--- config.mk ---
export PLATFORM = ihp-sg13g2
export DESIGN_NAME = alu_flag_branch_unit
export DESIGN_NICKNAME = d
export VERILOG_FILES = /design/src/rtl/alu_flag_branch_unit_pkg.sv /design/src/rtl/alu_flag_branch_unit_branch_cond_eval.sv /design/src/rtl/alu_flag_branch_unit.sv
export SDC_FILE = /design/constraint.sdc
export NUM_CORES = 1
export LEC_CHECK = 0
export BUFFER_PORTS_ARGS = -buffer_cell sg13g2_buf_2
export CORE_UTILIZATION = 61
export CTS_CLUSTER_SIZE = 7
export DETAILED_ROUTE_END_ITERATION = 12
export PLACE_DENSITY_LB_ADDON = 0.05
export SLEW_MARGIN = 20
export SYNTH_ARGS = -nofsm -noshare
export SYNTH_HDL_FRONTEND = slang
export SYNTH_SLANG_ARGS = --single-unit
--- constraint.sdc ---
create_clock -name iClk -period 2.4 [get_ports iClk]
set_input_delay 0.12 -clock iClk [delete_from_list [all_inputs] [get_ports iClk]]
set_output_delay 0.12 -clock iClk [all_outputs]
set_load 0.05 [all_outputs]
--- src/rtl/alu_flag_branch_unit_pkg.sv ---
// Shared definitions for the flag/branch unit: condition codes, FSM states, flag bit order.
package alu_flag_branch_unit_pkg;

  typedef enum logic [3:0] {
    COND_AL = 4'd0,
    COND_EQ = 4'd1,
    COND_NE = 4'd2,
    COND_LT = 4'd3,
    COND_GE = 4'd4,
    COND_GT = 4'd5,
    COND_LE = 4'd6,
    COND_NV = 4'd7
  } cond_e;

  typedef enum logic [1:0] {
    ST_IDLE = 2'd0,
    ST_WAIT = 2'd1,
    ST_RESP = 2'd2
  } state_e;

  // Flag vector is {N,Z}; the ALU drives its status in the same order.
  localparam int FLAG_N = 1;
  localparam int FLAG_Z = 0;

endpackage

--- src/rtl/alu_flag_branch_unit_branch_cond_eval.sv ---
// Combinational condition-code evaluator; codes 8-15 resolve as not taken.
module branch_cond_eval
  import alu_flag_branch_unit_pkg::*;
(
  input  logic [3:0] i_cond,
  input  logic       i_neg,
  input  logic       i_zero,
  output logic       o_taken
);

  always_comb begin
    o_taken = 1'b0;
    case (i_cond)
      COND_AL: o_taken = 1'b1;
      COND_EQ: o_taken = i_zero;
      COND_NE: o_taken = ~i_zero;
      COND_LT: o_taken = i_neg;
      COND_GE: o_taken = ~i_neg;
      COND_GT: o_taken = ~i_neg & ~i_zero;
      COND_LE: o_taken = i_neg | i_zero;
      COND_NV: o_taken = 1'b0;
      default: o_taken = 1'b0;
    endcase
  end

endmodule

--- src/rtl/alu_flag_branch_unit.sv ---
// Architectural N/Z flag register, outstanding flag-writer scoreboard and branch resolver
// feeding taken/next-PC back to fetch.
module alu_flag_branch_unit
  import alu_flag_branch_unit_pkg::*;
#(
  parameter int PEND_W = 2,
  parameter int PC_INC = 4
) (
  input  logic        iClk,
  input  logic        iRst_n,
  input  logic        iFlagIssue,
  input  logic        iFlagWE,
  input  logic        iNEG,
  input  logic        iZERO,
  input  logic        iBrValid,
  output logic        oBrReady,
  input  logic [3:0]  iBrCond,
  input  logic [31:0] iBrPC,
  input  logic [31:0] iBrTarget,
  output logic        oResValid,
  input  logic        iResReady,
  output logic        oTaken,
  output logic [31:0] oNextPC,
  output logic [1:0]  oFlags,
  output logic        oPendErr,
  input  logic        iFlush
);

  localparam logic [PEND_W-1:0] PEND_ONE = PEND_W'(1);

  state_e            r_state;
  state_e            w_state_next;
  logic [PEND_W-1:0] r_pend;
  logic [1:0]        r_flags;
  logic              r_pend_err;
  logic [3:0]        r_cond;
  logic [31:0]       r_pc;
  logic [31:0]       r_tgt;
  logic              r_taken;
  logic [31:0]       r_next_pc;

  logic [1:0]        w_eff_flags;
  logic              w_clear;
  logic              w_resolve;
  logic [3:0]        w_cond;
  logic [31:0]       w_pc;
  logic [31:0]       w_tgt;
  logic              w_taken;
  logic              w_pend_full;
  logic              w_pend_zero;

  assign w_pend_full = &r_pend;
  assign w_pend_zero = (r_pend == '0);
  // Writeback in the same cycle bypasses the register so a branch never sees stale flags.
  assign w_eff_flags = iFlagWE ? {iNEG, iZERO} : r_flags;
  assign w_clear     = w_pend_zero || ((r_pend == PEND_ONE) && iFlagWE && !iFlagIssue);

  always_comb begin
    w_state_next = r_state;
    w_resolve    = 1'b0;
    w_cond       = r_cond;
    w_pc         = r_pc;
    w_tgt        = r_tgt;
    case (r_state)
      ST_IDLE: begin
        w_cond = iBrCond;
        w_pc   = iBrPC;
        w_tgt  = iBrTarget;
        if (iBrValid) begin
          if (w_clear) begin
            w_resolve    = 1'b1;
            w_state_next = ST_RESP;
          end else begin
            w_state_next = ST_WAIT;
          end
        end
      end
      ST_WAIT: begin
        if (w_clear) begin
          w_resolve    = 1'b1;
          w_state_next = ST_RESP;
        end
      end
      ST_RESP: begin
        if (iResReady) w_state_next = ST_IDLE;
      end
      default: w_state_next = ST_IDLE;
    endcase
  end

  branch_cond_eval u_cond_eval (
    .i_cond  (w_cond),
    .i_neg   (w_eff_flags[FLAG_N]),
    .i_zero  (w_eff_flags[FLAG_Z]),
    .o_taken (w_taken)
  );

  // Flags are architectural state: written on every writeback, untouched by flush.
  always_ff @(posedge iClk or negedge iRst_n) begin
    if (!iRst_n) r_flags <= 2'b00;
    else if (iFlagWE) r_flags <= {iNEG, iZERO};
  end

  always_ff @(posedge iClk or negedge iRst_n) begin
    if (!iRst_n) begin
      r_state    <= ST_IDLE;
      r_pend     <= '0;
      r_pend_err <= 1'b0;
      r_cond     <= 4'd0;
      r_pc       <= 32'd0;
      r_tgt      <= 32'd0;
      r_taken    <= 1'b0;
      r_next_pc  <= 32'd0;
    end else if (iFlush) begin
      r_state <= ST_IDLE;
      r_pend  <= '0;
    end else begin
      r_state <= w_state_next;
      case ({iFlagIssue, iFlagWE})
        2'b10: begin
          if (w_pend_full) r_pend_err <= 1'b1;
          else r_pend <= r_pend + PEND_ONE;
        end
        2'b01: begin
          if (w_pend_zero) r_pend_err <= 1'b1;
          else r_pend <= r_pend - PEND_ONE;
        end
        default: r_pend <= r_pend;
      endcase
      if (r_state == ST_IDLE && iBrValid) begin
        r_cond <= iBrCond;
        r_pc   <= iBrPC;
        r_tgt  <= iBrTarget;
      end
      if (w_resolve) begin
        r_taken   <= w_taken;
        r_next_pc <= w_taken ? w_tgt : (w_pc + 32'(PC_INC));
      end
    end
  end

  assign oBrReady  = (r_state == ST_IDLE);
  assign oResValid = (r_state == ST_RESP);
  assign oTaken    = r_taken;
  assign oNextPC   = r_next_pc;
  assign oFlags    = r_flags;
  assign oPendErr  = r_pend_err;

endmodule

--- ihp-sg13g2_excerpts/config.mk ---
# Excerpt of ihp-sg13g2/config.mk
# A value set with ?= is a default, which the design's own settings replace.
export DONT_USE_CELLS += \
sg13g2_lgcp_1 \
sg13g2_sighold \
sg13g2_slgcp_1 \
sg13g2_dfrbp_2
export CORE_MARGIN ?= 17.5
export PLACE_DENSITY ?= 0.65
export MIN_ROUTING_LAYER    ?= Metal2
export MAX_ROUTING_LAYER    ?= Metal5
--- ihp-sg13g2_excerpts/tech.lef ---
# Excerpt of ihp-sg13g2/lef/sg13g2_tech.lef
LAYER Metal2
  TYPE ROUTING ;
  DIRECTION VERTICAL ;
  PITCH 0.48 ;
  WIDTH 0.20 ;
END Metal2
LAYER Metal3
  TYPE ROUTING ;
  DIRECTION HORIZONTAL ;
  PITCH 0.42 ;
  WIDTH 0.20 ;
END Metal3
LAYER Metal4
  TYPE ROUTING ;
  DIRECTION VERTICAL ;
  PITCH 0.48 ;
  WIDTH 0.20 ;
END Metal4
LAYER Metal5
  TYPE ROUTING ;
  DIRECTION HORIZONTAL ;
  PITCH 0.42 ;
  WIDTH 0.20 ;
END Metal5
# Excerpt of ihp-sg13g2/lef/sg13g2_stdcell.lef
SITE CoreSite
  CLASS CORE ;
  SIZE 0.48 BY 3.78 ;
END CoreSite
--- ihp-sg13g2_excerpts/setRC.tcl ---
# Excerpt of ihp-sg13g2/setRC.tcl
# Resistance in kohm and capacitance in pF, per um of wire. Final timing uses extracted values instead.
set_layer_rc -layer Metal2 -resistance 2.53519E-03 -capacitance 1.69121E-04
set_layer_rc -layer Metal3 -resistance 1.54329E-03 -capacitance 1.82832E-04
set_layer_rc -layer Metal4 -resistance 6.31424E-04 -capacitance 1.66454E-04
set_layer_rc -layer Metal5 -resistance 6.84051E-04 -capacitance 8.57431E-05
set_wire_rc -signal -resistance 2.07259E-03 -capacitance 1.73072E-04
set_wire_rc -clock -resistance 2.48603E-03 -capacitance 1.44812E-04
--- ihp-sg13g2_excerpts/cells.lib ---
/* An excerpt, not the whole library; the values are those that the flow read. Cells: for some kinds
   of gate, the type with the most total area after synthesis (run 1). It also covers part of the
   worst setup path after layout (run 1). Delay tables are given for some arcs of that path. Where
   several tables fit an arc's edges, the slowest sets its delay; tables that set no delay on this
   path are left out. Further tables are examples, with their first few index points only. Other
   cells, attributes and tables are omitted. */
/* ihp-sg13g2/lib/sg13g2_stdcell_typ_1p20V_25C.lib */
library (sg13g2_stdcell_typ_1p20V_25C) {
  delay_model : table_lookup;
  capacitive_load_unit (1,pf);
  leakage_power_unit : "1pW";
  time_unit : "1ns";
  voltage_unit : "1V";
  nom_temperature : 25;
  nom_voltage : 1.2;
  operating_conditions (sg13g2_stdcell_typ_1p20V_25C) {
    process : 1;
    temperature : 25;
    voltage : 1.2;
  }
  lu_table_template (TIMING_DELAY_7x7ds1) {
    variable_1 : input_net_transition;
    variable_2 : total_output_net_capacitance;
  }
  power_lut_template (passive_POWER_7x1ds1) {
    variable_1 : input_transition_time;
  }
  cell (sg13g2_a21oi_1) {
    area : 9.072;
    cell_leakage_power : 114.477;
    pin (Y) {
      direction : "output";
      function : "!((A1*A2)+B1)";
    }
    pin (A1) {
      direction : "input";
      capacitance : 0.00301392;
    }
    pin (A2) {
      direction : "input";
      capacitance : 0.00304949;
    }
    pin (B1) {
      direction : "input";
      capacitance : 0.00287829;
    }
  }
  cell (sg13g2_buf_1) {
    area : 7.2576;
    pin (X) {
      direction : "output";
      function : "A";
      timing () {
        related_pin : "A";
        timing_sense : positive_unate;
        timing_type : combinational;
        cell_rise (TIMING_DELAY_7x7ds1) {
          index_1 ("0.0186, 0.0966, 0.174, 0.3294, 0.6408, 1.263, 2.5074");
          index_2 ("0.001, 0.0234, 0.039, 0.0648, 0.108, 0.18, 0.3");
          values ( \
            "0.0497009, 0.115315, 0.158891, 0.230819, 0.350969, 0.551218, 0.884669", \
            "0.0829743, 0.149228, 0.192875, 0.26469, 0.385024, 0.585176, 0.91895", \
            "0.103788, 0.170779, 0.214343, 0.286279, 0.406452, 0.606907, 0.940268", \
            "0.132908, 0.202704, 0.246186, 0.317797, 0.437829, 0.63809, 0.971759", \
            "0.172056, 0.249008, 0.292117, 0.363637, 0.483223, 0.683356, 1.01661", \
            "0.224761, 0.315172, 0.358203, 0.429152, 0.5489, 0.747993, 1.08054", \
            "0.295565, 0.406667, 0.45348, 0.525325, 0.64542, 0.845755, 1.1786" \
          );
        }
      }
    }
    pin (A) {
      direction : "input";
      capacitance : 0.00226339;
    }
  }
  cell (sg13g2_dfrbpq_1) {
    area : 48.9888;
    cell_leakage_power : 510.516;
    pin (Q) {
      direction : "output";
      function : "IQ";
    }
    pin (CLK) {
      direction : "input";
      capacitance : 0.00276968;
      internal_power () {
        rise_power (passive_POWER_7x1ds1) {
          index_1 ("0.0186, 0.0966");
          values ( \
            "0.0110468, 0.0106605" \
          );
        }
      }
    }
    pin (D) {
      direction : "input";
      capacitance : 0.00141962;
    }
    pin (RESET_B) {
      direction : "input";
      capacitance : 0.00508666;
    }
    ff (IQ,IQN) {
      clear : "RESET_B'";
      clocked_on : "CLK";
      next_state : "D";
    }
  }
  cell (sg13g2_mux2_1) {
    area : 18.144;
    cell_leakage_power : 246.339;
    pin (X) {
      direction : "output";
      function : "(!S*A0)+(S*A1)";
    }
    pin (A0) {
      direction : "input";
      capacitance : 0.00278055;
    }
    pin (A1) {
      direction : "input";
      capacitance : 0.00288461;
    }
    pin (S) {
      direction : "input";
      capacitance : 0.00505031;
    }
  }
  cell (sg13g2_nand2_1) {
    area : 7.2576;
    cell_leakage_power : 81.2456;
    pin (Y) {
      direction : "output";
      function : "!(A*B)";
    }
    pin (A) {
      direction : "input";
      capacitance : 0.00288593;
    }
    pin (B) {
      direction : "input";
      capacitance : 0.00297812;
    }
  }
  cell (sg13g2_o21ai_1) {
    area : 9.072;
    cell_leakage_power : 126.64;
    pin (Y) {
      direction : "output";
      function : "!((A1+A2)*B1)";
    }
    pin (A1) {
      direction : "input";
      capacitance : 0.00337155;
    }
    pin (A2) {
      direction : "input";
      capacitance : 0.0033406;
    }
    pin (B1) {
      direction : "input";
      capacitance : 0.00320963;
    }
  }
  cell (sg13g2_xnor2_1) {
    area : 14.5152;
    pin (Y) {
      direction : "output";
      function : "!(A^B)";
      timing () {
        related_pin : "B";
        timing_sense : positive_unate;
        timing_type : combinational;
        when : "A";
        cell_rise (TIMING_DELAY_7x7ds1) {
          index_1 ("0.0186, 0.0966, 0.174, 0.3294, 0.6408, 1.263, 2.5074");
          index_2 ("0.001, 0.0234, 0.039, 0.0648, 0.108, 0.18, 0.3");
          values ( \
            "0.0680719, 0.134896, 0.177704, 0.248856, 0.36832, 0.567506, 0.899342", \
            "0.100331, 0.168662, 0.211868, 0.283028, 0.402285, 0.601294, 0.933372", \
            "0.121679, 0.190904, 0.234317, 0.305513, 0.424818, 0.623668, 0.955764", \
            "0.151833, 0.223555, 0.266759, 0.337825, 0.457747, 0.656362, 0.988317", \
            "0.193827, 0.272249, 0.315637, 0.386263, 0.505466, 0.704191, 1.03646", \
            "0.248798, 0.339586, 0.384086, 0.45566, 0.573466, 0.77121, 1.1025", \
            "0.320612, 0.432492, 0.480335, 0.552726, 0.672576, 0.87284, 1.20327" \
          );
        }
      }
    }
    pin (A) {
      direction : "input";
      capacitance : 0.00562179;
    }
    pin (B) {
      direction : "input";
      capacitance : 0.00508831;
    }
  }
}
Word level (Yosys, flattened, before mapping)
Index checks and enable logic that the tools add are counted.
{"block": "classes", "n_addsub": 3, "multipliers": 0, "div": 0, "n_lt_le_gt_ge": 0, "n_eq_ne": 18, "shift": 0, "muxes": 22, "bitwise": 5, "reduce_logical": 16}
{"op": "32-bit two-way mux", "n": 3}
{"op": "32-bit by 3-bit adder with 32-bit output, second input constant", "n": 1}
{"op": "2-bit two-way mux", "n": 9}
{"op": "4-bit by 3-bit equality test with 1-bit output, second input constant", "n": 3}
{"op": "3-bit != test, second input constant", "n": 3}
{"op": "4-bit by 2-bit equality test with 1-bit output, second input constant", "n": 2}
{"op": "1-bit one-hot mux with 7 select lines", "n": 1}
{"op": "2-bit by 1-bit equality test with 1-bit output, second input constant", "n": 3}
{"op": "2-bit one-hot mux with 3 select lines", "n": 1}
{"op": "2-bit AND reduction", "n": 3}
{"op": "3-bit AND reduction", "n": 2}
{"op": "2-bit equality test, second input constant", "n": 2}
{"op": "4-bit by 1-bit equality test with 1-bit output, second input constant", "n": 1}
{"op": "2-bit zero test", "n": 2}
{"op": "4-bit zero test", "n": 1}
{"op": "1-bit two-way mux", "n": 4}
{"op": "4-bit two-way mux", "n": 1}
{"op": "2-bit != test, second input constant", "n": 2}
{"op": "1-bit one-hot mux with 2 select lines", "n": 2}
{"op": "2-bit one-hot mux with 2 select lines", "n": 1}
{"op": "4-bit AND reduction", "n": 1}
{"op": "1-bit logical AND", "n": 3}
{"op": "3-bit by 1-bit != test with 1-bit output, second input constant", "n": 1}
{"op": "3-bit by 2-bit != test with 1-bit output, second input constant", "n": 1}
{"op": "9 further kinds", "n": 11}
{"block": "word_totals", "regBits": 108, "latchBits": 0, "ram_bits": 0, "rom_bits": 0, "inputBits": 77, "output_inout_bits": 38, "word_cells": 73, "n_memories": 0}

Logic depth before layout (Yosys ltp)
Gate-level depths: netlist (run 1).
{"block": "logic_depth", "ltp_word": 8, "depth_mapped": 12, "depth_no_buf": 8}

Hierarchy
Synthesis (run 1) repeated with hierarchy kept, for this count alone.
{"block": "unflattened", "cells_unflattened": 571, "area_unflattened_um2": 11129.3}
{"mod": "alu_flag_branch_unit", "n_inst": 1, "cells_per_inst": 557, "area_per_inst_um2": 10995.1, "seq_area_each_um2": 5290.8}
{"mod": "branch_cond_eval", "n_inst": 1, "cells_per_inst": 14, "area_per_inst_um2": 134.2, "seq_area_each_um2": 0.0}

Worst setup path after synthesis (run 1)
OpenSTA, ideal clock, no wires.
{"block": "synth_path", "path_type": "flip-flop to flip-flop", "startpoint": "register r_state[1]", "endpoint": "register r_next_pc[31], in the netlist oNextPC[31]", "setup_time_ns": 0.126, "t_arrival_ns": 1.430, "path_slack_ns": 0.843, "path_stages_with_launch": 11, "path_buffers": 3, "synth_period_minus_slack_ns": 1.557, "cell_sequence": "dfrbpq_1 or2_1 buf_8 mux2_1 buf_4 nor4_2 buf_8 nand4_1 a21oi_1 xnor2_1 o21ai_1"}
{"block": "synth_via", "elab_chain_cells": 5, "word_cells_on_any_way": 17, "classes_between": "add/sub (1); eq/ne (7); mux (6); reduce/logical (3)"}
{"item": "start: declaration", "line_no": "alu_flag_branch_unit.sv:31", "rtl": "state_e r_state;"}
{"item": "start signal: assignment", "line_no": "alu_flag_branch_unit.sv:118", "rtl": "r_state <= w_state_next;"}
{"item": "branches (longest 5 deep; another with 32-bit by 3-bit adder with 32-bit output)"}
{"item": "end signal: assignment", "line_no": "alu_flag_branch_unit.sv:137", "rtl": "r_next_pc <= w_taken ? w_tgt : (w_pc + 32'(PC_INC));"}
{"item": "end: declaration", "line_no": "alu_flag_branch_unit.sv:40", "rtl": "logic [31:0] r_next_pc;"}
Parallel ways; which one is timed is not known.
A chain may end at the register's enable or synchronous reset.

Worst setup path after layout (run 1)
Same ends and word-level chain as after synthesis.

The excerpt's cells in the synthesized netlist (run 1)
{"cell": "dfrbpq_1", "n": 108, "area_um2": 5290.8}
{"cell": "mux2_1", "n": 131, "area_um2": 2376.9}
{"cell": "nand2_1", "n": 75, "area_um2": 544.3}
{"cell": "o21ai_1", "n": 36, "area_um2": 326.6}
{"cell": "a21oi_1", "n": 26, "area_um2": 235.9}
{"cell": "xnor2_1", "n": 16, "area_um2": 232.2}
{"cell": "buf_1", "n": 30, "area_um2": 217.7}
{"cell": "types not in the excerpt (21)", "n": 149, "area_um2": 1626.7}
{"cell": "all cells", "n": 571, "area_um2": 10851.1}

Slew, load and delay along the final worst setup path (run 1)
Loads are pin plus wire capacitance. Wire resistance can move a delay away from a plain table lookup.
{"block": "layout_launch", "path_type": "flip-flop to flip-flop", "launch_clock_arrival_ns": 0.3388}
{"cell": "dfrbpq_1", "pins": "CLK to Q", "edges": "rise to rise", "wire_delay_in_ns": 0.0000, "input_transition_ns": 0.0380, "fanout": 4, "load_pF": 0.0155, "cell_delay_ns": 0.2080}
{"cell": "or2_1", "pins": "B to X", "edges": "rise to rise", "wire_delay_in_ns": 0.0002, "input_transition_ns": 0.0713, "fanout": 6, "load_pF": 0.0332, "cell_delay_ns": 0.1684}
{"cell": "buf_2", "pins": "A to X", "edges": "rise to rise", "wire_delay_in_ns": 0.0001, "input_transition_ns": 0.1404, "fanout": 8, "load_pF": 0.0590, "cell_delay_ns": 0.1956}
{"cell": "mux2_1", "pins": "S to X", "edges": "rise to fall", "wire_delay_in_ns": 0.0015, "input_transition_ns": 0.1273, "fanout": 6, "load_pF": 0.0292, "cell_delay_ns": 0.2597}
{"cell": "nor4_2", "pins": "A to Y", "edges": "fall to rise", "wire_delay_in_ns": 0.0002, "input_transition_ns": 0.1072, "fanout": 7, "load_pF": 0.0368, "cell_delay_ns": 0.3542}
{"cell": "buf_1", "pins": "A to X", "edges": "rise to rise", "wire_delay_in_ns": 0.0008, "input_transition_ns": 0.3549, "fanout": 8, "load_pF": 0.0326, "cell_delay_ns": 0.2320}
{"cell": "nand4_1", "pins": "A to Y", "edges": "rise to fall", "wire_delay_in_ns": 0.0002, "input_transition_ns": 0.1399, "fanout": 4, "load_pF": 0.0252, "cell_delay_ns": 0.3024}
{"cell": "a21oi_1", "pins": "B1 to Y", "edges": "fall to rise", "wire_delay_in_ns": 0.0006, "input_transition_ns": 0.3187, "fanout": 1, "load_pF": 0.0073, "cell_delay_ns": 0.1632}
{"cell": "xnor2_1", "pins": "B to Y", "edges": "rise to rise", "wire_delay_in_ns": 0.0001, "input_transition_ns": 0.1285, "fanout": 1, "load_pF": 0.0054, "cell_delay_ns": 0.1224}
{"cell": "o21ai_1", "pins": "A2 to Y", "edges": "rise to fall", "wire_delay_in_ns": 0.0001, "input_transition_ns": 0.0885, "fanout": 1, "load_pF": 0.0040, "cell_delay_ns": 0.0741}
{"block": "layout_capture", "t_arrival_ns": 2.4227, "required_ns": 2.6147, "path_slack_ns": 0.1920}

==> metrics.yaml, run 1 <==
status: "finished, violations left"
violations: "fanout limit"
coreArea_um2: 17100
overflow: 0
cts_tree: "done"
ys_seq_area_share_pct: 48.8
ys.flop_type: "dfrbpq_1"
antenna_cells: 0
wl_mm: 22.0
grt_pass1_vias: 5368
ys_seq_elements: 108
maxSlewViolCount: 0
clk_pin_slew_ps: 40
ff_latch_area_um2: 5290
drive_above_1_share_pct: 16.9
r2r_slack_ps: 190
row_count: 34
antenna_found_initial: 0
synth_area_leaders: "dfrbpq_1 (49%), mux2_1 (22%), nand2_1 (5.0%)"
rsz0062_at_grt: "false"
initial_utilization_pct: 63.5
ys_top_cells_by_count: "mux2_1 (131), dfrbpq_1 (108), nand2_1 (75), o21ai_1 (36), buf_1 (30)"
syn_to_final_growth_pct: 24.7
peakVddDrop_uv: 13500
netlist.area_leader.share_pct: 48.8
finalPower_uw: 5530
io_pins: 115
wire_per_inst_um: 27.6
nWellTaps: 0
tightest_slew_ps: 355
vias: 4997
fin_crit_ps: 2210
first_pass_iters: 4
end_kind: "flip-flop"
crit_type: "flip-flop to flip-flop"
synth.avg_cell_area_um2: 19.0
drtIter0Drc: 187
powerDensity_nw_per_um2: 409
crit_path_max_fanout: 8
synth.largest_area_cell: "dfrbpq_1"
start_kind: "flip-flop"
syn_inst: 571
die-area_um2: 28400
portBuffers: 114
yosysMostFrequentCell: "mux2_1"
cp.required_ps: 2610
grt_use_total_pct: 10.7
skew_ps: 4.42
clkPwrFrac_pct: 17.0
cap_violations: 0
power.internal_uw: 4130
clk_latency_ps: 340
slowest_stage: "nor4_2"
drc: 0
n_fill_cell: 648
switchingPower_uw: 1410
clockBufferDepth: 2
place_congestion: 0.505
die_w_um: 168
synthDistinctLibCells: 28
yosysWarnings: 1
fmax_mhz: 453
finalSetupViolCount: 0
final.setup.tns_ps: 0
grt_max_degree: 17
cp_data_arrival_time_ps: 2420
cts-root-buf: "buf_4"
final_nets: 875
seq_power_share_pct: 57.4
hold_class: "input pin to flip-flop"
die_y_um: 168
viasPerCell: 6.25
cts_buffers: 17
crit_path_cell_trace: "or2_1 > buf_2 > mux2_1 > nor4_2 > buf_1 > nand4_1 > a21oi_1 > xnor2_1 > o21ai_1"
finalHoldViolCount: 0
clkSinkCount: 108
drv_fanout: 1
max_stage_delay_ps: 350
cts_resized: 0
netlist_area_um2: 10900
multiInputGateArea_um2: 5140
power_leakage_uw: 0.336
postCtsSetupBuffers: 0
grt_pass1_wl_mm: 35.3
htree_num_levels: 4
hpwlAfterDp_mm: 17.0
pwr-share-comb_pct: 25.6
cts_hold_buffers: 65
switching_share_pct: 25.4
antenna_left: 0
maxSlewHeadroom_pct: 85.8
syn_nets: 648
fin_crit_sh_pct: 92.0
[placed cells by master, fill, tap and decap left out]
| cell | Yosys | routed |
|---|---|---|
| mux2_1 | 131 | 131 |
| buf_2 | 5 | 116 |
| dfrbpq_1 | 108 | 108 |
| nand2_1 | 75 | 75 |
| dlygate4sd3_1 | 0 | 67 |
| buf_1 | 30 | 64 |
| o21ai_1 | 36 | 36 |
| a21oi_1 | 26 | 26 |
| a22oi_1 | 21 | 21 |
| nand2b_1 | 17 | 17 |
| xnor2_1 | 16 | 16 |
| buf_8 | 3 | 16 |
| inv_1 | 11 | 15 |
| nor2_1 | 15 | 15 |
| nand3_1 | 11 | 11 |
| nor2b_1 | 10 | 10 |
| nor3_1 | 10 | 10 |
| nand4_1 | 9 | 9 |
| and2_1 | 7 | 7 |
| xor2_1 | 6 | 6 |
| nand3b_1 | 5 | 5 |
| mux4_1 | 5 | 5 |
| nor4_1 | 4 | 4 |
| or2_1 | 3 | 3 |
| a21o_1 | 2 | 2 |
| buf_4 | 2 | 2 |
| nor4_2 | 1 | 1 |
| a221oi_1 | 1 | 1 |
| or4_1 | 1 | 1 |
[layer usage]
layer   up-vias  wire length [um]  global-route usage, %
Metal1     2565                 -                      -
Metal2     2312             11400                   26.6
Metal3      118             10000                   17.0
Metal4        2               648                 0.0642
Metal5        -                11                      0
[power by group through the flow]
stage	Combinational [uW]	Clock, uW	Sequential [uW]
after global routing	1510	1020	3210
final	1420	939	3180
after floorplan	618	0	3490
after CTS	1410	953	3170
after detailed placement	1340	0	3200
after global placement	1320	0	3190
[state kept, by name, summed over array words and instances, names as in the netlist]
register,flops
r_pc,32
r_cond,4
oNextPC,32
r_tgt,32
r_pend,2
oFlags,2
oTaken,1
r_state,2
oPendErr,1
[path summary, 6_finish.rpt]
check,endpoint,from,depth (start not counted)
max,oNextPC[31],r_state[1],9
min reg2reg,r_pc[26],r_pc[26],2
max in group asynchronous,oNextPC[25],iRst_n,4
min,r_pc[9],iBrPC[9],3
max reg2reg,oNextPC[31],r_state[1],9
min in group asynchronous,r_pc[4],iRst_n,2
[critical path, delay by kind of cell, from the launching register on]
kind	cells	cell delay, ps
xor gates and xnor gates	1	120
muxes	1	260
DFF	1	210
AOI/OAI and AO/OA	2	230
and+or+nand+nor	3	820
buffers and inverters	2	430
[cells by family after synthesis]
logic type	synth area share (%)
buf+inv	3.90
mux	23.7
xor+xnor	2.94
flops	48.8
compound gates	7.65
simple gates	13.1
[per-stage QoR]
| step | hold WS [ps] | std cells | util [%] | setup slack [ps] | cell area, um^2 |
|---|---|---|---|---|---|
| after floorplan | 173 | 571 | - | 843 | 10900 |
| after global placement | 269 | 712 | 70.3 | 329 | 12000 |
| after detailed placement | 280 | 712 | 70.3 | 260 | 12000 |
| after CTS | 0.0277 | 798 | 79.0 | 226 | 13500 |
| after global routing | 8.16 | 800 | 79.2 | 8.51 | 13500 |
| final | 21.3 | 800 | 79.2 | 192 | 13500 |
[cell type report]
type | instances | area share (%)
Sequential cell | 108 | 39.1
Multi-Input combinational cell | 412 | 38.0
Timing Repair Buffer | 248 | 19.4
Clock buffer | 17 | 2.90
Inverter | 11 | 0.443
Clock inverter | 4 | 0.161
No activity file was read; power rests on OpenSTA's default activity.
==> run 2, diff against run 1 <==
--- a/config.mk
+++ b/config.mk
@@ -6,7 +6,7 @@
 export NUM_CORES = 1
 export LEC_CHECK = 0
 export BUFFER_PORTS_ARGS = -buffer_cell sg13g2_buf_2
-export CORE_UTILIZATION = 61
+export CORE_UTILIZATION = 57
 export CTS_CLUSTER_SIZE = 7
 export DETAILED_ROUTE_END_ITERATION = 12
 export PLACE_DENSITY_LB_ADDON = 0.05
==> constraint.sdc (replaced) <==
create_clock -name iClk -period 2.1 [get_ports iClk]
set_input_delay 0.105 -clock iClk [delete_from_list [all_inputs] [get_ports iClk]]
set_output_delay 0.105 -clock iClk [all_outputs]
set_load 0.05 [all_outputs]
==> metrics.yaml, run 2 (synthesis results as in run 1) <==
status: "finished, violations left"
violations: "fanout limit"
syn_to_final_growth_pct: 25.5
overflow: 0  # unchanged
rsz0062_at_grt: "false"
peakVddDrop_uv: 4120  # -69%
drtIter0Drc: 250  # +34%
drv_fanout: 1  # unchanged
cp_data_arrival_time_ps: 2110  # -310 ps
cp.required_ps: 2320  # -290 ps
n_fill_cell: 833  # +29%
fin_crit_ps: 1890  # -320 ps
cts_tree: "done"
final.setup.tns_ps: 0  # unchanged
fmax_mhz: 530  # +17%
finalSetupViolCount: 0  # unchanged
clockBufferDepth: 2  # unchanged
die-area_um2: 29900  # +5.5%
crit_path_cell_trace: "or2_2 > buf_2 > mux2_1 > nor4_2 > buf_1 > nand4_1 > buf_2 > a21oi_1 > xnor2_1 > o21ai_1"
crit_path_max_fanout: 8  # unchanged
die_y_um: 173  # +2.7%
cts_buffers: 17  # unchanged
grt_pass1_vias: 5329  # -0.73%
fin_crit_sh_pct: 89.9  # -2.1 points
max_stage_delay_ps: 270  # -80 ps
grt_pass1_wl_mm: 34.9  # -1.1%
final_cell_mix: "mux2_1 (131), buf_2 (129), dfrbpq_1 (108), nand2_1 (75), dlygate4sd3_1 (70)"
maxSlewViolCount: 0  # unchanged
clk_pin_slew_ps: 40  # about the same
maxSlewHeadroom_pct: 86.0  # +0.17 points
crit_top_cell: "buf_2"
crit_type: "flip-flop to flip-flop"
viasPerCell: 6.14  # -1.8%
grt_use_total_pct: 10.0  # -0.67 points
skew_ps: 6.65  # +2.23 ps
first_pass_iters: 4  # unchanged
antenna_found_initial: 0  # unchanged
whs_ps: 27.3  # +5.98 ps
cts-root-buf: "buf_4"
tightest_slew_ps: 351  # -4.26 ps
clk_latency_ps: 340  # about the same
setup_ws_ps: 212  # +19.5 ps
clkSinkCount: 108  # unchanged
vias: 4940  # -1.1%
critPathBufInv: 3  # +1
finalHoldViolCount: 0  # unchanged
fin_util_pct: 72.9  # -6.3 points
power_leakage_uw: 0.417  # +24%
end_kind: "flip-flop"
coreArea_um2: 18700  # +9.3%
antenna_cells: 0  # unchanged
antenna_left: 0  # unchanged
portBuffers: 114  # unchanged
hpwlAfterDp_mm: 17.2  # +1.4%
initial_utilization_pct: 58.1  # -5.4 points
htree_num_levels: 4  # unchanged
row_count: 36  # +5.9%
wire_per_inst_um: 27.9  # +1.3%
place_congestion: 0.507  # +0.34%
drc: 0  # unchanged
wl_mm: 22.5  # +1.9%
drive_above_1_share_pct: 18.5  # +1.6 points
hold_class: "input pin to flip-flop"
grt_max_degree: 17  # unchanged
nWellTaps: 0  # unchanged
powerDensity_nw_per_um2: 465  # +14%
die_w_um: 173  # +2.7%
cap_violations: 0  # unchanged
final_nets: 880  # +0.57%
crit_family: "simple AND/OR/NAND/NOR gates"
slowest_stage: "mux2_1"
post-place-ws_ps: 101  # -159 ps
layout_commonest_cell: "mux2_1"
io_pins: 115  # unchanged
start_kind: "flip-flop"
-- run 2: cell count changes in the layout (fill, tap and decap cells not counted), sizes merged --
| cell | delta |
|---|---|
| dlygate4sd3 | +3 |
| buf | +2 |
-- run 2: cell type report --
type | instances | area (um^2) | share of cell area, %
clock buffers | 17 | 392 | 2.88
multi-input cells | 412 | 5140 | 37.7
repair buffers | 253 | 2710 | 19.9
clock inverters | 4 | 21.8 | 0.160
inverters | 11 | 59.9 | 0.440
flip-flops and latches | 108 | 5290 | 38.9
-- run 2: layer usage --
layer	up-vias	GRT usage, %	wire [um]	share of wire (%)
Metal1	2566	-	-	-
Metal2	2294	24.5	11700	52
Metal3	80	16.3	10300	46
Metal4	0	0.105	459	2.0
Metal5	-	0	0	0
-- run 2: through the flow --
stage	instances	total power, uW	area (um^2)
2_1_floorplan	571	4690	10900
3_3_place_gp	713	5170	12000
3_5_place_dp	713	5200	12000
4_1_cts	804	6360	13600
5_1_grt	805	6580	13600
6_report	805	6340	13600
-- run 2: where the power goes --
group / switching (uW) / total (uW) / internal [uW]
Sequential: 208 / 3630 / 3420
Combinational: 902 / 1620 / 721
Clock: 501 / 1080 / 582
-- run 2: what timing repair did --
action / CTS / global route
hold endpoints to repair: 72 / 0
hold buffers: 70 / 0
resized for setup: 0 / 1
setup endpoints to repair: 0 / 4
setup buffers: 0 / 1
-- run 2: worst paths after layout --
path	start	endpoint	slack, ps	cells after the start
max reg2reg	r_state[1]	oNextPC[31]	210	10
max	r_state[1]	oNextPC[31]	210	10
max in group asynchronous	iRst_n	oNextPC[20]	1340	4
min	iFlagWE	r_pend[0]	30	3
min in group asynchronous	iRst_n	r_pc[3]	200	2
min reg2reg	r_pc[9]	r_pc[9]	290	2
-- run 2: worst register-to-register path: stages (launching register included) --
cell	delay, ps
dfrbpq_1	200
or2_2	150
buf_2	180
mux2_1	270
nor4_2	230
buf_1	200
nand4_1	140
buf_2	140
a21oi_1	90
xnor2_1	100
o21ai_1	60
==> run 3, diff against run 2 <==
--- a/config.mk
+++ b/config.mk
@@ -13,4 +13,5 @@
 export SLEW_MARGIN = 20
 export SYNTH_ARGS = -nofsm -noshare
 export SYNTH_HDL_FRONTEND = slang
+export SYNTH_HIERARCHICAL = 1
 export SYNTH_SLANG_ARGS = --single-unit
==> metrics.yaml, run 3 <==
worstHoldPathCells: 2  # -1
overflow: 0  # unchanged
ys_seq_elements: 108  # unchanged
r2r-start: "r_state[1]"
max_stage_delay_ps: 330  # +60 ps
r2r_slack_ps: 170  # -40 ps
holdPathEnd: "r_cond[3]"
post-place-ws_ps: 195  # +93.5 ps
syn_nets: 648  # unchanged
die_y_um: 175  # +1.0%
layout_commonest_cell: "mux2_1"
portBuffers: 114  # unchanged
netlist_area_um2: 11100  # +2.6%
maxSlewHeadroom_pct: 87.7  # +1.7 points
finalHoldViolCount: 0  # unchanged
place_congestion: 0.498  # -1.7%
antenna_left: 0  # unchanged
final_cell_mix: "mux2_1 (134), buf_2 (118), dfrbpq_1 (108), buf_1 (61), nand2_1 (38)"
hpwlAfterDp_mm: 18.4  # +6.6%
wl_metal4_um: 610  # +33%
status: "finished, violations left"
netlist.area_leader.share_pct: 47.5  # -1.2 points
cts_resized: 0  # unchanged
ys.flop_type: "dfrbpq_1"
initial_utilization_pct: 58.8  # +0.66 points
drv_fanout: 1  # unchanged
r2r_cells: 10  # unchanged
grt_use_total_pct: 10.3  # +0.30 points
whs_ps: 16.6  # -10.7 ps
maxSlewViolCount: 0  # unchanged
yosysWarnings: 4  # +3
syn_to_final_growth_pct: 20.0
cp.required_ps: 2260  # -60 ps
tightest_slew_ps: 309  # -41.9 ps
wire_per_inst_um: 30.9  # +11%
crit_type: "flip-flop to flip-flop"
layout.cells.non_filler: 753  # -6.5%
drc: 0  # unchanged
dp.cells: 710  # -0.42%
die-area_um2: 30500  # +2.0%
clkSinkCount: 108  # unchanged
fmax_mhz: 519  # -2.1%
clk_pin_slew_ps: 30  # about the same
die_w_um: 175  # +1.0%
fin_crit_ps: 1930  # +39.5 ps
htree_num_levels: 4  # unchanged
grt_max_degree: 17  # unchanged
ys_seq_area_share_pct: 47.5  # -1.2 points
wl_mm: 23.2  # +3.4%
clockBufferDepth: 2  # unchanged
crit_path_max_fanout: 8  # unchanged
n_fill_cell: 841  # +0.96%
power_leakage_uw: 0.454  # +8.8%
synth-xor-area-share_pct: 2.35  # -0.60 points
wl_metal3_mm: 10.8  # +4.8%
grt.busiest_layer: "Metal2"
synthDistinctLibCells: 32  # +14%
first_pass_iters: 4  # unchanged
row_count: 36  # unchanged
finalSetupViolCount: 0  # unchanged
dpl_cell_area_um2: 12200  # +1.5%
antenna_cells: 0  # unchanged
synth.largest_area_cell: "dfrbpq_1"
vias: 4930  # -0.20%
synth_area_leaders: "dfrbpq_1 (48%), mux2_1 (22%), o21ai_1 (2.9%)"
r2r_end: "oNextPC[26]"
rsz0062_at_grt: "false"
drive_above_1_share_pct: 19.3  # +0.75 points
use_metal2_pct: 25.2  # +0.69 points
viasPerCell: 6.55  # +6.7%
start_kind: "flip-flop"
final.setup.tns_ps: 0  # unchanged
synth-simple-area-share_pct: 15.3  # +2.2 points
powerDensity_nw_per_um2: 517  # +11%
fin_area_um2: 13400  # -1.9%
drt-metal2-wl_mm: 11.8  # +1.0%
drtIter0Drc: 214  # -14%
ys_top_cells_by_count: "mux2_1 (134), dfrbpq_1 (108), nand2_1 (38), o21ai_1 (35), and2_1 (28)"
cts_tree: "done"
syn_inst: 571  # unchanged
synth_compound_area_share_pct: 6.14  # -1.5 points
violations: "fanout limit"
synth_comb_area_leader: "multiplexers"
end_kind: "flip-flop"
grt_pass1_wl_mm: 36.1  # +3.6%
antenna_found_initial: 0  # unchanged
critPathBufInv: 2  # -1
cts-root-buf: "buf_8"
final_nets: 828  # -5.9%
synth.avg_cell_area_um2: 19.5  # +2.6%
cts_buffers: 17  # unchanged
fin_crit_sh_pct: 91.8  # +1.9 points
nWellTaps: 0  # unchanged
grt_pass1_vias: 5257  # -1.4%
setup_ws_ps: 172  # -39.5 ps
peakVddDrop_uv: 11400  # +180%
crit_family: "simple AND/OR/NAND/NOR gates"
yosysMostFrequentCell: "mux2_1"
gr-usage-metal3_pct: 16.9  # +0.61 points
cap_violations: 0  # unchanged
slowest_stage: "and4_1"
coreArea_um2: 18900  # +1.4%
clk_latency_ps: 300  # -40 ps
skew_ps: 8.72  # +2.07 ps
cp_data_arrival_time_ps: 2090  # -20 ps
grt_use_metal4_pct: 0  # -0.10 points
synthMuxAreaShare_pct: 24.1  # +0.44 points
hold_class: "input pin to flip-flop"
hp-start: "iBrCond[3]"
io_pins: 115  # unchanged
crit_path_cell_trace: "or2_2 > mux2_1 > nor2b_1 > o21ai_1 > and4_1 > buf_1 > buf_1 > and3_1 > a21oi_1 > o21ai_1"
run 3: cell count changes in the layout (fill, tap and decap cells not counted), sizes merged, moves of 6 or more:
cell,previous run,this run
a22oi,21,7
and2,7,28
and3,0,14
dlygate4sd3,70,22
mux2,131,137
nand2,75,38
nand2b,17,6
nand3,11,27
nand4,9,16
nor3,10,4
xnor2,16,8
run 3: logic make-up (layout without fill, tap and decap cells):
group / Yosys count / count (layout)
AO/OA/AOI/OAI: 71 / 71
flip-flops: 108 / 108
buffers and inverters: 55 / 237
multiplexers: 142 / 142
XOR/XNOR: 18 / 18
AND/OR/NAND/NOR: 177 / 177
run 3: worst max path at each step:
stage / from / endpoint / slack (ps) / depth (start not counted)
after floorplan: r_state[1] / oNextPC[15] / 10 / 17
after global placement: r_state[1] / oNextPC[20] / 290 / 10
after detailed placement: r_state[1] / oNextPC[26] / 190 / 10
after CTS: r_state[1] / oNextPC[26] / 170 / 10
after global routing: r_state[1] / oNextPC[7] / 20 / 10
final: r_state[1] / oNextPC[26] / 170 / 10
run 3: power breakdown:
part           internal (uW)  switching [uW]  total [uW]
clock                   1150             592        1740
combinational            652             909        1560
sequential              3410             197        3600
run 3: through the flow:
step / utilization, % / total power (uW)
3_3_place_gp: 64.5 / 5110
3_5_place_dp: 64.5 / 5160
4_1_cts: 69.7 / 6920
6_report: 70.5 / 6900
2_1_floorplan: - / 4660
5_1_grt: 70.5 / 7140
run 3: timing repair:
action	CTS	global route
setup buffers	0	0
hold buffers	13	9
endpoints found under the hold margin	16	9
run 3: area by class of cell:
type | count | area [um^2] | area share, %
flip-flops and latches | 108 | 5290 | 39.6
clock inverters | 4 | 21.8 | 0.163
repair buffers | 202 | 1890 | 14.1
inverters | 14 | 78.0 | 0.584
clock buffers | 17 | 749 | 5.61
multi-input cells | 408 | 5330 | 39.9
run 3: routing by layer:
metal,share of wire (%),vias to the layer above
Metal5,0,-
Metal4,2.6,0
Metal3,46,94
Metal2,51,2346
Metal1,-,2490
